### config.mk
export PLATFORM = ihp-sg13g2
export DESIGN_NAME = fetch_unit
export DESIGN_NICKNAME = d
export VERILOG_FILES = /design/src/rtl/fetch_unit.sv
export SDC_FILE = /design/constraint.sdc
export NUM_CORES = 1
export LEC_CHECK = 0
export ABC_AREA = 1
export BUFFER_PORTS_ARGS = -buffer_cell sg13g2_buf_2
export CORE_MARGIN = 25
export CORE_UTILIZATION = 48
export CTS_BUF_LIST = sg13g2_buf_4
export DETAILED_ROUTE_END_ITERATION = 7
export GPL_TIMING_DRIVEN = 0
export PLACE_DENSITY = 0.79
export SLEW_MARGIN = 20
export SYNTH_ARGS = -nofsm -noshare
export SYNTH_HDL_FRONTEND = slang
export SYNTH_SLANG_ARGS = --single-unit
### constraint.sdc
create_clock -name clk -period 2.88 [get_ports clk]
set_input_delay 0.576 -clock clk [delete_from_list [all_inputs] [get_ports clk]]
set_output_delay 0.576 -clock clk [all_outputs]
set_load 0.1 [all_outputs]
### src/rtl/fetch_unit.sv
// Single-outstanding instruction fetch front end: REQ -> WAIT -> HOLD handshake
// between instruction memory and decode, with branch redirect and response discard.
module fetch_unit #(
  parameter logic [63:0] RESET_PC = 64'h0
) (
  input  logic        clk,
  input  logic        rst_n,
  output logic        imem_req_valid,
  input  logic        imem_req_ready,
  output logic [63:0] imem_addr,
  input  logic        imem_rsp_valid,
  input  logic [31:0] imem_rsp_data,
  output logic        inst_valid,
  input  logic        inst_ready,
  output logic [31:0] inst,
  output logic [63:0] inst_pc,
  output logic [6:0]  opcode,
  output logic [2:0]  funct3,
  output logic [6:0]  funct7,
  input  logic        branch_taken,
  input  logic [63:0] branch_target,
  output logic [31:0] fetch_count
);

  typedef enum logic [1:0] {
    IDLE = 2'd0,
    REQ  = 2'd1,
    WAIT = 2'd2,
    HOLD = 2'd3
  } state_t;

  localparam logic [31:0] NOP        = 32'h0000_0013;
  localparam logic [63:0] RESET_PC_A = {RESET_PC[63:2], 2'b00};

  state_t      state;
  logic [63:0] pc;
  logic        discard;
  logic [63:0] redirect_pc;
  logic        unused_tgt_bits;

  assign redirect_pc     = {branch_target[63:2], 2'b00};
  assign unused_tgt_bits = ^branch_target[1:0];

  assign imem_addr = pc;
  assign opcode    = inst[6:0];
  assign funct3    = inst[14:12];
  assign funct7    = inst[31:25];

  always_ff @(posedge clk or negedge rst_n) begin
    if (!rst_n) begin
      state          <= IDLE;
      pc             <= RESET_PC_A;
      discard        <= 1'b0;
      inst           <= NOP;
      inst_pc        <= 64'h0;
      fetch_count    <= 32'h0;
      imem_req_valid <= 1'b0;
      inst_valid     <= 1'b0;
    end else begin
      case (state)
        IDLE: begin
          state          <= REQ;
          imem_req_valid <= 1'b1;
        end

        REQ: begin
          // A request accepted in the same cycle as a redirect still occupies
          // memory, so its response must be waited for and then dropped.
          if (branch_taken) begin
            pc <= redirect_pc;
            if (imem_req_ready) begin
              state          <= WAIT;
              discard        <= 1'b1;
              imem_req_valid <= 1'b0;
            end
          end else if (imem_req_ready) begin
            state          <= WAIT;
            imem_req_valid <= 1'b0;
          end
        end

        WAIT: begin
          if (branch_taken) pc <= redirect_pc;
          if (imem_rsp_valid) begin
            if (branch_taken || discard) begin
              state          <= REQ;
              discard        <= 1'b0;
              imem_req_valid <= 1'b1;
            end else begin
              inst       <= imem_rsp_data;
              inst_pc    <= pc;
              pc         <= pc + 64'd4;
              state      <= HOLD;
              inst_valid <= 1'b1;
            end
          end else if (branch_taken) begin
            discard <= 1'b1;
          end
        end

        HOLD: begin
          // Redirect wins over a same-cycle consume: the held word is flushed.
          if (branch_taken) begin
            pc             <= redirect_pc;
            inst           <= NOP;
            inst_pc        <= 64'h0;
            state          <= REQ;
            inst_valid     <= 1'b0;
            imem_req_valid <= 1'b1;
          end else if (inst_ready) begin
            fetch_count    <= fetch_count + 32'd1;
            inst           <= NOP;
            inst_pc        <= 64'h0;
            state          <= REQ;
            inst_valid     <= 1'b0;
            imem_req_valid <= 1'b1;
          end
        end

        default: begin
          state          <= IDLE;
          imem_req_valid <= 1'b0;
          inst_valid     <= 1'b0;
        end
      endcase
    end
  end

endmodule
Word-level counts from Yosys, hierarchy flattened
Cells that the tools add are included.
- add/sub/neg operators: 2
- equal/unequal tests: 11
- multiplexer cells: 37
- bitwise gates (word level): 1
- reduce and logical (&&, ||, !) cells: 11
- operators with widths (cell ; count):
    2-to-1 mux 64 bit ; 7
    case mux 64 bit (2 select lines) ; 2
    2-to-1 mux 32 bit ; 4
    adder 64 x 3 -> 64 bit, second input constant ; 1
    case mux 32 bit (2 select lines) ; 1
    adder 32 x 1 -> 32 bit, second input constant ; 1
    2-to-1 mux 1 bit ; 14
    2-to-1 mux 2 bit ; 5
    != test 2 bit, second input constant ; 5
    != test 3 bit, second input constant ; 3
    case mux 2 bit (4 select lines) ; 1
    AND reduction 4 bit ; 2
    AND reduction 3 bit ; 2
    nonzero test 2 bit ; 3
    AND reduction 5 bit ; 1
    equality test 2 bit, second input constant ; 2
    case mux 1 bit (2 select lines) ; 2
    case mux 1 bit (4 select lines) ; 1
    equality test 2 x 1 -> 1 bit, second input constant ; 1
    logical NOT 2 bit ; 1
    OR reduction 2 bit ; 1
    logical OR 1 bit ; 1
    NOT 1 bit ; 1
- register bits: 197
- input bits: 102
- output and inout bits: 211
- word-level logic and storage cells: 70

Logic depth before layout (Yosys ltp)
Gate-level depths: netlist of run 1.
- depth in word-level cells: 4
- mapped depth: 28

Worst setup path before layout of run 1
OpenSTA, ideal clock, no wires.
- path kind: in2reg
- from: input port inst_ready
- to: register fetch_count[27]
- library setup time: 138 ps
- data arrival time: 3073 ps
- required time: 2742 ps
- path slack: -331 ps
- stages on the path: 27
- cells stage by stage: inv_1 > nor3_2 > nand3_1 > nand2b_1 > nor2_2 > nand2_2 > nor2b_2 > nand2_1 > nor2b_2 > nand2_2 > nor2_2 > nand2_1 > nor2b_2 > nand2_2 > nor2_2 > nand2_1 > nor2b_2 > nand2_2 > nor2b_2 > nand3_1 > nor2_2 > nand2_1 > nor2b_2 > nand2_2 > nor2_2 > nand3_1 > xnor2_1
- RTL lines (element ; line ; source):
    start: declaration ; 14 ; input logic inst_ready,
    end signal: assignment ; 111 ; fetch_count <= fetch_count + 32'd1;
    end: declaration ; 22 ; output logic [31:0] fetch_count

Worst setup path after layout of run 1
- from: register pc[2], in the netlist imem_addr[2]
- to: register pc[55], in the netlist imem_addr[55]
- longest elaborated chain between the ends: 4
- RTL lines (element ; line ; source):
    start: declaration ; 36 ; logic [63:0] pc;
    start signal: assignment ; 70 ; pc <= redirect_pc;
    start signal: assignment ; 83 ; if (branch_taken) pc <= redirect_pc;
    start signal: assignment ; 92 ; pc <= pc + 64'd4;
    adder 64 x 3 -> 64 bit ; 92 ;
    2-to-1 mux 64 bit ; 85 ; if (branch_taken || discard) begin
    2-to-1 mux 64 bit ; 84 ; if (imem_rsp_valid) begin
    case mux 64 bit (2 select lines) ; 60 ; case (state)
Every way passes these cells.
A chain may end at the register's enable or synchronous reset.

==> results.ini, run 1 <==
[grt]
antenna_found_initial = 0
grtUsageTotal = 0.1105
grt_max_degree = 17
grt_pass1_wl_um = 71690
grt_pass1_vias = 9388
overflow = 0

[detailed_routing]
drc = 0
wire_per_inst_um = 31.55
ant_nets = 0
dr.first_iter.drc_count = 807
wl_um = 49530
vias_per_cell = 6.073
vias = 9534
drt-pass1-iter-count = 5

[floorplanning]
core.rowCount = 49
pin_count = 313
die_h_um = 238.2
coreArea_um2 = 34760
initial_utilization = 0.4893
fp.dieW_um = 238.2
dieArea_um2 = 56760
taps = 0

[sta]
rsz0062_at_grt = true
drv_fanout = 1
tns_ns = -0.8158
period_needed_ns = 3.014
setup_violations = 10
fin_ws_ns = -0.1340
worst_slew_pin_slew_ns = 0.3224
fin_crit_sh = 1.047
fin_hold_ws_ns = 0.2833
slew_violations = 0
final-hold-violation-count = 0
fin_skew_ns = 0.01180
slew-limit-headroom = 0.8714
fmax_mhz = 331.8

[power_and_ir_drop]
swShare = 0.4185
ir_worst_vdd_mv = 7.998
power_mw = 10.10
switching_power_mw = 4.227
pwr-share-clk = 0.128
p_per_area_nw_per_um2 = 466.0
p_leak_nw = 931.2
internal_power_mw = 5.872
p_comb_frac = 0.399
power_frac_seq = 0.473

[clocking]
ctsHoldBuffers = 0
cts_buffer_depth = 3
clk_latency_ns = 0.40
path_clk_slew_ns = 0.05
cts_tree = built
clkSinkCount = 197
htreeDepth = 5
cts.root.buffer_cell = buf_4
numCtsBuffers = 49

[cells_and_area]
diodes = 0
nFillCells = 1874
layout-drive-gt1-share = 0.2771
fin_area_um2 = 21670
finalNonFillerCells = 1570
nets = 1668
synthToLayoutAreaGrowth_pct = 27.43

[synthesis]
syn_inst = 1070
yosys.area.top_type_share = 0.5675
synth_cell_types = 29
ys_warn_count = 1
syn_nets = 1172
netlist_area_um2 = 17010
synthTopCellsByArea = dfrbpq_1, nand2_1, o21ai_1, inv_1, a21oi_1
yosys.area.top_type = dfrbpq_1
ys_seq_area_frac = 0.5675
synth_area_per_cell_um2 = 15.90
synth_seq_cells = 197

[worst_hold_path]
hold_path_class = register to register

[placement]
place_congestion = 0.5812
placed_area_um2 = 20430
hpwl_um = 39500
place_inst = 1460
port_buffers = 310

[setup_path]
worst-path-max-fanout = 5
cp.arrival_ns = 3.29
crit_type = register to register
rrSetupSlack_ns = -0.13
start_kind = register
critPathCaptureType = register
cp.required_ns = 3.16

[outcome]
failed_checks = fanout limit, setup timing
status = complete, but fails checks

[flow_run]
maxCapViolations = 0

## Yosys cell counts (all sizes together)
cell and count:
inv 150, nor2 46, a221oi 1, nor2b 9, and3 1, a22oi 54, dfrbpq 197, buf 67
nand3 54, o21ai 133, nand2 193, xor2 11, nor4 3, nand3b 4, a21oi 77, nand2b 5
nor3 28, a21o 5, xnor2 20, nand4 12
## placed cells by master (no fill, tap or decap), drive strengths merged, types with 11 or more instances in the layout
cell	count
a21oi	77
a22oi	54
buf	561
dfrbpq	197
inv	156
nand2	193
nand3	54
nand4	12
nor2	46
nor3	28
o21ai	133
xnor2	20
xor2	11
## cells by family (layout without fill, tap and decap cells)
| logic type | after synthesis | in the layout | synth area share |
|---|---|---|---|
| AND/OR/NAND/NOR | 355 | 355 | 0.1747 |
| AO/OA/AOI/OAI | 270 | 270 | 0.1517 |
| buffers and inverters | 217 | 717 | 0.07970 |
| flip-flops | 197 | 197 | 0.5675 |
| XOR/XNOR | 31 | 31 | 0.02646 |
## final timing paths
path	startpoint	endpoint	cells after the start
max	imem_addr[2]	imem_addr[55]	22
min	fetch_count[31]	fetch_count[31]	1
max reg2reg	imem_addr[2]	imem_addr[55]	22
min reg2reg	fetch_count[31]	fetch_count[31]	1
max in group asynchronous	rst_n	inst_pc[27]	6
min in group asynchronous	rst_n	fetch_count[22]	3
## power groups by stage
stage / Clock (mW) / Combinational (mW) / Sequential (mW)
after floorplan: 0 / 1.03 / 6.65
after global placement: 0 / 3.86 / 4.81
after detailed placement: 0 / 3.99 / 4.81
after CTS: 1.30 / 4.01 / 4.76
after global routing: 1.42 / 4.24 / 4.82
final: 1.29 / 4.03 / 4.78
## worst max-delay path, stage by stage, from the launching register on
cell and delay (ns):
dfrbpq_2 0.22, nand2_2 0.10, nor3_2 0.14, nand4_1 0.11, buf_2 0.11, nor3_2 0.15
nand4_1 0.20, nor3_2 0.18, nand4_1 0.12, buf_4 0.12, nor3_2 0.16, nand4_1 0.16
buf_4 0.12, nor3_2 0.19, nand3_1 0.13, buf_4 0.11, nor2_2 0.11, nand2_2 0.07
o21ai_1 0.10, nand3_1 0.12, o21ai_1 0.07, nand2_1 0.07, nand2_1 0.04
## stage by stage
stage	setup WS (ns)	utilization
3_5_place_dp	-0.4759	0.5878
4_1_cts	0.005558	0.6111
3_3_place_gp	-0.4012	0.5711
5_1_grt	-0.4069	0.6235
2_1_floorplan	-0.2512	-
6_report	-0.1340	0.6235
## cell type report
| cell class | instances | area (um^2) | area share |
|---|---|---|---|
| multi-input cells | 656 | 6087 | 0.2809 |
| clock inverters | 6 | 32.66 | 0.001507 |
| inverters | 150 | 852.8 | 0.03935 |
| flip-flops and latches | 197 | 9660 | 0.4457 |
| clock buffers | 49 | 711.2 | 0.03282 |
| repair buffers | 446 | 3828 | 0.1766 |
| plain buffers | 66 | 500.8 | 0.02311 |
## repair_timing
action	in CTS	in global routing
pin swaps	5	29
setup endpoints to repair	14	25
gates resized for setup	2	23
hold endpoints to repair	0	0
setup buffers	7	50
## layer usage
metal / global-route usage / wire [um]
Metal4: 0.001730 / 2155
Metal5: 0 / 13
Metal3: 0.1789 / 22240
Metal2: 0.2708 / 25120
## sequential cells by signal, summed over array words and instances (netlist names)
| register | count |
|---|---|
| imem_addr | 64 |
| inst_pc | 64 |
| fetch_count | 32 |
| inst | 32 |
| state | 2 |
| discard | 1 |
| imem_req_valid | 1 |
| inst_valid | 1 |
Note: power is estimated with default switching activity, not from simulation.
==> run 2, diff against run 1 <==
Settings changed: RECOVER_POWER from default to 25.
==> run 2 against run 1 <==
The run still ends with fanout limit, setup timing unresolved. Die area unchanged. Worst setup slack better by 0.012 ns. Maximum frequency grew 0.40%. Sequential share of layout area about the same. Critical path depth stayed put. Final cell count did not move. Critical path type unchanged. Highest routed layer unchanged.
==> results.ini, run 2 (synthesized netlist as in run 1, its figures left out) <==
[detailed_routing]
vias_per_cell = 6.057  ; was 6.073
vias = 9509  ; was 9,534
wl_um = 49520  ; was 49,530 um
ant_nets = 0  ; unchanged
drt-pass1-iter-count = 4  ; was 5
dr.first_iter.drc_count = 810  ; was 807
wire_per_inst_um = 31.54  ; was 31.55 um
drc = 0  ; unchanged

[sta]
drv_fanout = 1  ; unchanged
slew-limit-headroom = 0.8697  ; was 0.8714
period_needed_ns = 3.002  ; was 3.014 ns
final-hold-violation-count = 0  ; unchanged
tns_ns = -0.6867  ; was -0.8158 ns
fmax_mhz = 333.1  ; was 331.8 MHz
slew_violations = 0  ; unchanged
fin_skew_ns = 0.01187  ; was 0.01180 ns
fin_crit_sh = 1.042  ; was 1.047
rsz0062_at_grt = true  ; unchanged
fin_ws_ns = -0.1219  ; was -0.1340 ns
setup_violations = 9  ; was 10
worst_slew_pin_slew_ns = 0.3268  ; was 0.3224 ns

[worst_hold_path]
hold_path_class = register to register  ; unchanged

[power_and_ir_drop]
power_mw = 10.09  ; was 10.10 mW
p_leak_nw = 931.8  ; was 931.2 nW
power_frac_seq = 0.473  ; about the same
internal_power_mw = 5.869  ; was 5.872 mW
swShare = 0.4183  ; was 0.4185
pwr-share-clk = 0.128  ; about the same
ir_worst_vdd_mv = 8.001  ; was 7.998 mV
switching_power_mw = 4.222  ; was 4.227 mW
p_per_area_nw_per_um2 = 466.0  ; about the same
p_comb_frac = 0.399  ; about the same

[setup_path]
worst-path-max-fanout = 5  ; unchanged
start_kind = register  ; unchanged
crit_type = register to register  ; unchanged
critPathCaptureType = register  ; unchanged
path_cells = nand2_2, nor3_2, nand4_1, buf_2, nor3_2, nand4_1, nor3_2, nand4_1, buf_4, nor3_2, nand4_1, buf_4, nor3_2, nand3_1, buf_4, nor2_2, nand2_2, o21ai_1, nand3_1, o21ai_1, nand2_1, nand2_1  ; unchanged
cp_top_family = simple AND/OR/NAND/NOR gates  ; unchanged
cp.required_ns = 3.16  ; about the same
crit_buf_inv = 4  ; unchanged
cp.arrival_ns = 3.28  ; was 3.29 ns
cpMaxStageDelayCell = dfrbpq_2  ; unchanged
crit_top_cell = nor3_2  ; unchanged
rrSetupSlack_ns = -0.12  ; was -0.13 ns
critPathMaxStageDelay_ns = 0.22  ; about the same

[clocking]
cts_tree = built  ; unchanged
cts.root.buffer_cell = buf_4  ; unchanged
numCtsBuffers = 49  ; unchanged
path_clk_slew_ns = 0.05  ; about the same
clk_latency_ns = 0.40  ; about the same
clkSinkCount = 197  ; unchanged
cts_buffer_depth = 3  ; unchanged
htreeDepth = 5  ; unchanged
ctsHoldBuffers = 0  ; unchanged

[floorplanning]
core.rowCount = 49  ; unchanged
pin_count = 313  ; unchanged
taps = 0  ; unchanged
dieArea_um2 = 56760  ; unchanged
fp.dieW_um = 238.2  ; unchanged
die_h_um = 238.2  ; unchanged
coreArea_um2 = 34760  ; unchanged
initial_utilization = 0.4893  ; unchanged

[cells_and_area]
diodes = 0  ; unchanged
final_common_cell = buf_2  ; unchanged
fin_area_um2 = 21660  ; was 21,670 um^2
layout-drive-gt1-share = 0.2752  ; was 0.2771
final_cell_mix = buf_2, buf_1, dfrbpq_1, nand2_1, inv_1  ; unchanged
synthToLayoutAreaGrowth_pct = 27.34  ; was 27.43%
finalNonFillerCells = 1570  ; unchanged
nets = 1668  ; unchanged

[grt]
busiest_layer = Metal2  ; unchanged
overflow = 0  ; unchanged
antenna_found_initial = 0  ; unchanged
grtUsagemetal4 = 0.001730  ; unchanged
grt_max_degree = 17  ; unchanged
use_metal3 = 0.1789  ; unchanged
grt_pass1_wl_um = 71690  ; unchanged
gr-usage-metal2 = 0.2708  ; unchanged
grtUsageTotal = 0.1105  ; unchanged
grt_pass1_vias = 9388  ; unchanged

[placement]
port_buffers = 310  ; unchanged
pre_cts_slack_ns = -0.4759  ; unchanged
place_inst = 1460  ; unchanged
hpwl_um = 39500  ; unchanged
placed_area_um2 = 20430  ; unchanged
place_congestion = 0.5812  ; unchanged

[outcome]
failed_checks = fanout limit, setup timing  ; unchanged
status = complete, but fails checks  ; unchanged

[flow_run]
maxCapViolations = 0  ; unchanged

## run 2: changes by cell type in the layout (fill, tap and decap cells not counted)
cell	previous run	this run
dfrbpq_1	192	193
dfrbpq_2	5	4
nand2b_1	4	5
nand2b_2	1	0
nor3_1	19	20
nor3_2	9	8
## run 2: metrics by stage
step           utilization  hold WS [ns]
6_report            0.6230        0.2837
2_1_floorplan            -        0.2679
3_3_place_gp        0.5711        0.2723
4_1_cts             0.6111        0.2855
5_1_grt             0.6230        0.2618
3_5_place_dp        0.5878        0.2718
## run 2: power groups by stage
stage               clock network (mW)  logic (mW)  registers (mW)
detailed placement                   0        3.99            4.81
global route                      1.42        4.24            4.82
floorplan                            0        1.03            6.65
CTS                               1.30        4.01            4.76
finish                            1.29        4.03            4.77
global placement                     0        3.86            4.81
## run 2: path summary, 6_finish.rpt
path	from	to	depth (start not counted)
min	fetch_count[31]	fetch_count[31]	1
max	imem_addr[2]	imem_addr[55]	22
min in group asynchronous	rst_n	fetch_count[22]	3
max reg2reg	imem_addr[2]	imem_addr[55]	22
max in group asynchronous	rst_n	inst_pc[27]	6
min reg2reg	fetch_count[31]	fetch_count[31]	1
## run 2: repair_timing
item                       in CTS  in global routing
setup buffers                   7                 50
pin swaps                       5                 29
setup endpoints to repair      14                 25
resized for setup               2                 23
## run 2: metal layers
layer | wire length [um] | vias to the layer above
Metal1 | - | 4677
Metal2 | 25070 | 4476
Metal3 | 22240 | 347
Metal4 | 2169 | 9
Metal5 | 38 | -
## run 2: final cells by class
class	count	area [um^2]
Sequential cell	197	9658
Inverter	150	852.8
Clock buffer	49	711.2
Fill cell	1876	13100
Clock inverter	6	32.66
Timing Repair Buffer	446	3828
Buffer	66	500.8
Multi-Input combinational cell	656	6075
==> run 3, diff against run 2 <==
Settings changed: CTS_BUF_LIST sg13g2_buf_4 to sg13g2_buf_2 sg13g2_buf_4 sg13g2_buf_8, TNS_END_PERCENT from default to 1.
==> run 3 against run 2 <==
The run ends with fanout limit unresolved. Critical path type unchanged. Routed wire length is 0.95% higher. Maximum frequency is 4.2% higher. Count of clock-buffer cells in the layout stayed put. Highest routed layer unchanged. First-iteration DRC count is 23% lower. Largest power group unchanged.
==> results.ini, run 3 (synthesized netlist as in run 1, its figures left out) <==
[placement]
port_buffers = 310  ; unchanged
hpwl_um = 39400  ; was 39,500 um
place_congestion = 0.5814  ; was 0.5812
placed_area_um2 = 20420  ; was 20,430 um^2

[floorplanning]
die_h_um = 238.2  ; unchanged
initial_utilization = 0.4893  ; unchanged
dieArea_um2 = 56760  ; unchanged
taps = 0  ; unchanged
coreArea_um2 = 34760  ; unchanged
fp.dieW_um = 238.2  ; unchanged
core.rowCount = 49  ; unchanged
pin_count = 313  ; unchanged

[power_and_ir_drop]
swShare = 0.3997  ; was 0.4183
power_frac_seq = 0.441  ; was 0.473
switching_power_mw = 4.336  ; was 4.222 mW
ir_worst_vdd_mv = 9.466  ; was 8.001 mV
p_leak_nw = 920.6  ; was 931.8 nW
internal_power_mw = 6.511  ; was 5.869 mW
p_comb_frac = 0.371  ; was 0.399
p_per_area_nw_per_um2 = 489.4  ; was 466.0 nW/um^2
pwr-share-clk = 0.188  ; was 0.128
power_mw = 10.85  ; was 10.09 mW

[sta]
fin_skew_ns = 0.006814  ; was 0.01187 ns
rsz0062_at_grt = true  ; unchanged
worst_slew_pin_slew_ns = 0.3202  ; was 0.3268 ns
slew_violations = 0  ; unchanged
period_needed_ns = 2.880  ; was 3.002 ns
slew-limit-headroom = 0.8723  ; was 0.8697
tns_ns = 0  ; was -0.6867 ns
final-hold-violation-count = 0  ; unchanged
fin_crit_sh = 0.9999  ; was 1.042
fmax_mhz = 347.2  ; was 333.1 MHz
drv_fanout = 1  ; unchanged
setup_violations = 0  ; was 9

[clocking]
numCtsBuffers = 49  ; unchanged
cts_tree = built  ; unchanged
htreeDepth = 5  ; unchanged
clk_latency_ns = 0.31  ; was 0.40 ns
path_clk_slew_ns = 0.03  ; was 0.05 ns
cts.root.buffer_cell = buf_8  ; was buf_4
cts_buffer_depth = 3  ; unchanged
clkSinkCount = 197  ; unchanged

[detailed_routing]
ant_nets = 0  ; unchanged
vias_per_cell = 5.954  ; was 6.057
drc = 0  ; unchanged
vias = 9420  ; was 9,509
wl_um = 49990  ; was 49,520 um
route.metal4.wl_um = 2163  ; was 2169 um
dr.max_layer_used = Metal5  ; unchanged
dr.first_iter.drc_count = 620  ; was 810
wire_per_inst_um = 31.60  ; was 31.54 um
drt-pass1-iter-count = 5  ; was 4
metal3RoutedLength_um = 22160  ; was 22,240 um
wl_metal2_um = 25610  ; was 25,070 um

[grt]
grt_pass1_vias = 9379  ; was 9,388
overflow = 0  ; unchanged
antenna_found_initial = 0  ; unchanged
grt_pass1_wl_um = 71540  ; was 71,690 um
grt_max_degree = 17  ; unchanged
grtUsageTotal = 0.1103  ; was 0.1105

[outcome]
status = complete, but fails checks  ; unchanged
failed_checks = fanout limit  ; was fanout limit, setup timing

[setup_path]
cp.required_ns = 3.05  ; was 3.16 ns
crit_type = register to register  ; unchanged
cp.arrival_ns = 3.05  ; was 3.28 ns
cpMaxStageDelayCell = dfrbpq_2  ; unchanged
critPathCaptureType = register  ; unchanged
start_kind = register  ; unchanged
critPathMaxStageDelay_ns = 0.21  ; was 0.22 ns
crit_top_cell = buf_1  ; was nor3_2
worst-path-max-fanout = 5  ; unchanged

[cells_and_area]
nFillCells = 1805  ; was 1,876
final_cell_mix = buf_2, buf_1, dfrbpq_1, nand2_1, inv_1  ; unchanged
final_util = 0.6376  ; was 0.6230
regArea_um2 = 9656  ; was 9658 um^2
diodes = 0  ; unchanged
final_common_cell = buf_2  ; unchanged
multiInputGateArea_um2 = 6058  ; was 6075 um^2
layout-drive-gt1-share = 0.2674  ; was 0.2752
nets = 1681  ; was 1,668
synthToLayoutAreaGrowth_pct = 30.31  ; was 27.34%
fin_area_um2 = 22160  ; was 21,660 um^2

[flow_run]
maxCapViolations = 0  ; unchanged

[worst_hold_path]
hold_path_class = register to register  ; unchanged

-- run 3: cell types whose count changed in the layout (fill, tap and decap cells not counted), sizes merged --
| cell | delta |
|---|---|
| inv | -1 |
| buf | +13 |
-- run 3: what timing repair did --
action,in CTS,in global routing
resized for setup,2,15
setup endpoints to repair,21,23
hold buffers,0,0
pin swaps,9,22
setup buffers,12,56
-- run 3: worst max-delay path: cells and delay by family, from the launching register on --
| family | cells | cell delay (ns) |
|---|---|---|
| buf+inv | 22 | 1.68 |
| simple gates | 8 | 0.78 |
| compound gates | 1 | 0.09 |
| flops | 1 | 0.21 |
-- run 3: worst paths after layout --
| check | slack (ns) | from | depth (start not counted) | to |
|---|---|---|---|---|
| min in group asynchronous | 0.85 | rst_n | 3 | fetch_count[22] |
| max in group asynchronous | 1.25 | rst_n | 6 | fetch_count[8] |
| worst max-delay path | 0.0002 | imem_addr[2] | 31 | imem_addr[14] |
| worst min-delay path | 0.28 | imem_addr[1] | 2 | imem_addr[1] |
| worst min register to register | 0.28 | imem_addr[1] | 2 | imem_addr[1] |
| worst max register to register | 0.0002 | imem_addr[2] | 31 | imem_addr[14] |
-- run 3: metrics by stage --
| stage | hold WS (ns) | cells | worst slack [ns] |
|---|---|---|---|
| finish | 0.2836 | 1582 | 0.0001741 |
| floorplan | 0.2679 | 1070 | -0.2754 |
| CTS | 0.2859 | 1527 | -0.02243 |
| global placement | 0.2719 | 1380 | -0.3906 |
| global route | 0.3016 | 1582 | -0.1747 |
| detailed placement | 0.2765 | 1461 | -0.5517 |
-- run 3: area by class of cell --
cell class,instances,area share
plain buffers,67,0.02366
clock buffers,49,0.05215
clock inverters,5,0.001228
inverters,150,0.03766
multi-input cells,656,0.2734
flip-flops and latches,197,0.4357
repair buffers,458,0.1763
-- run 3: power by group through the flow --
stage                     registers [mW]  logic [mW]  clock network (mW)
after floorplan                     6.65        1.03                   0
after global placement              4.81        3.86                   0
after detailed placement            4.80        4.00                   0
after CTS                           4.77        4.01                2.05
after global routing                4.84        4.24                2.16
final                               4.78        4.02                2.04
-- run 3: per-layer routing --
layer / vias to the layer above / GRT usage
Metal1: 4698 / -
Metal3: 303 / 0.1769
Metal5: - / 0
Metal4: 6 / 0.004514
Metal2: 4413 / 0.2698
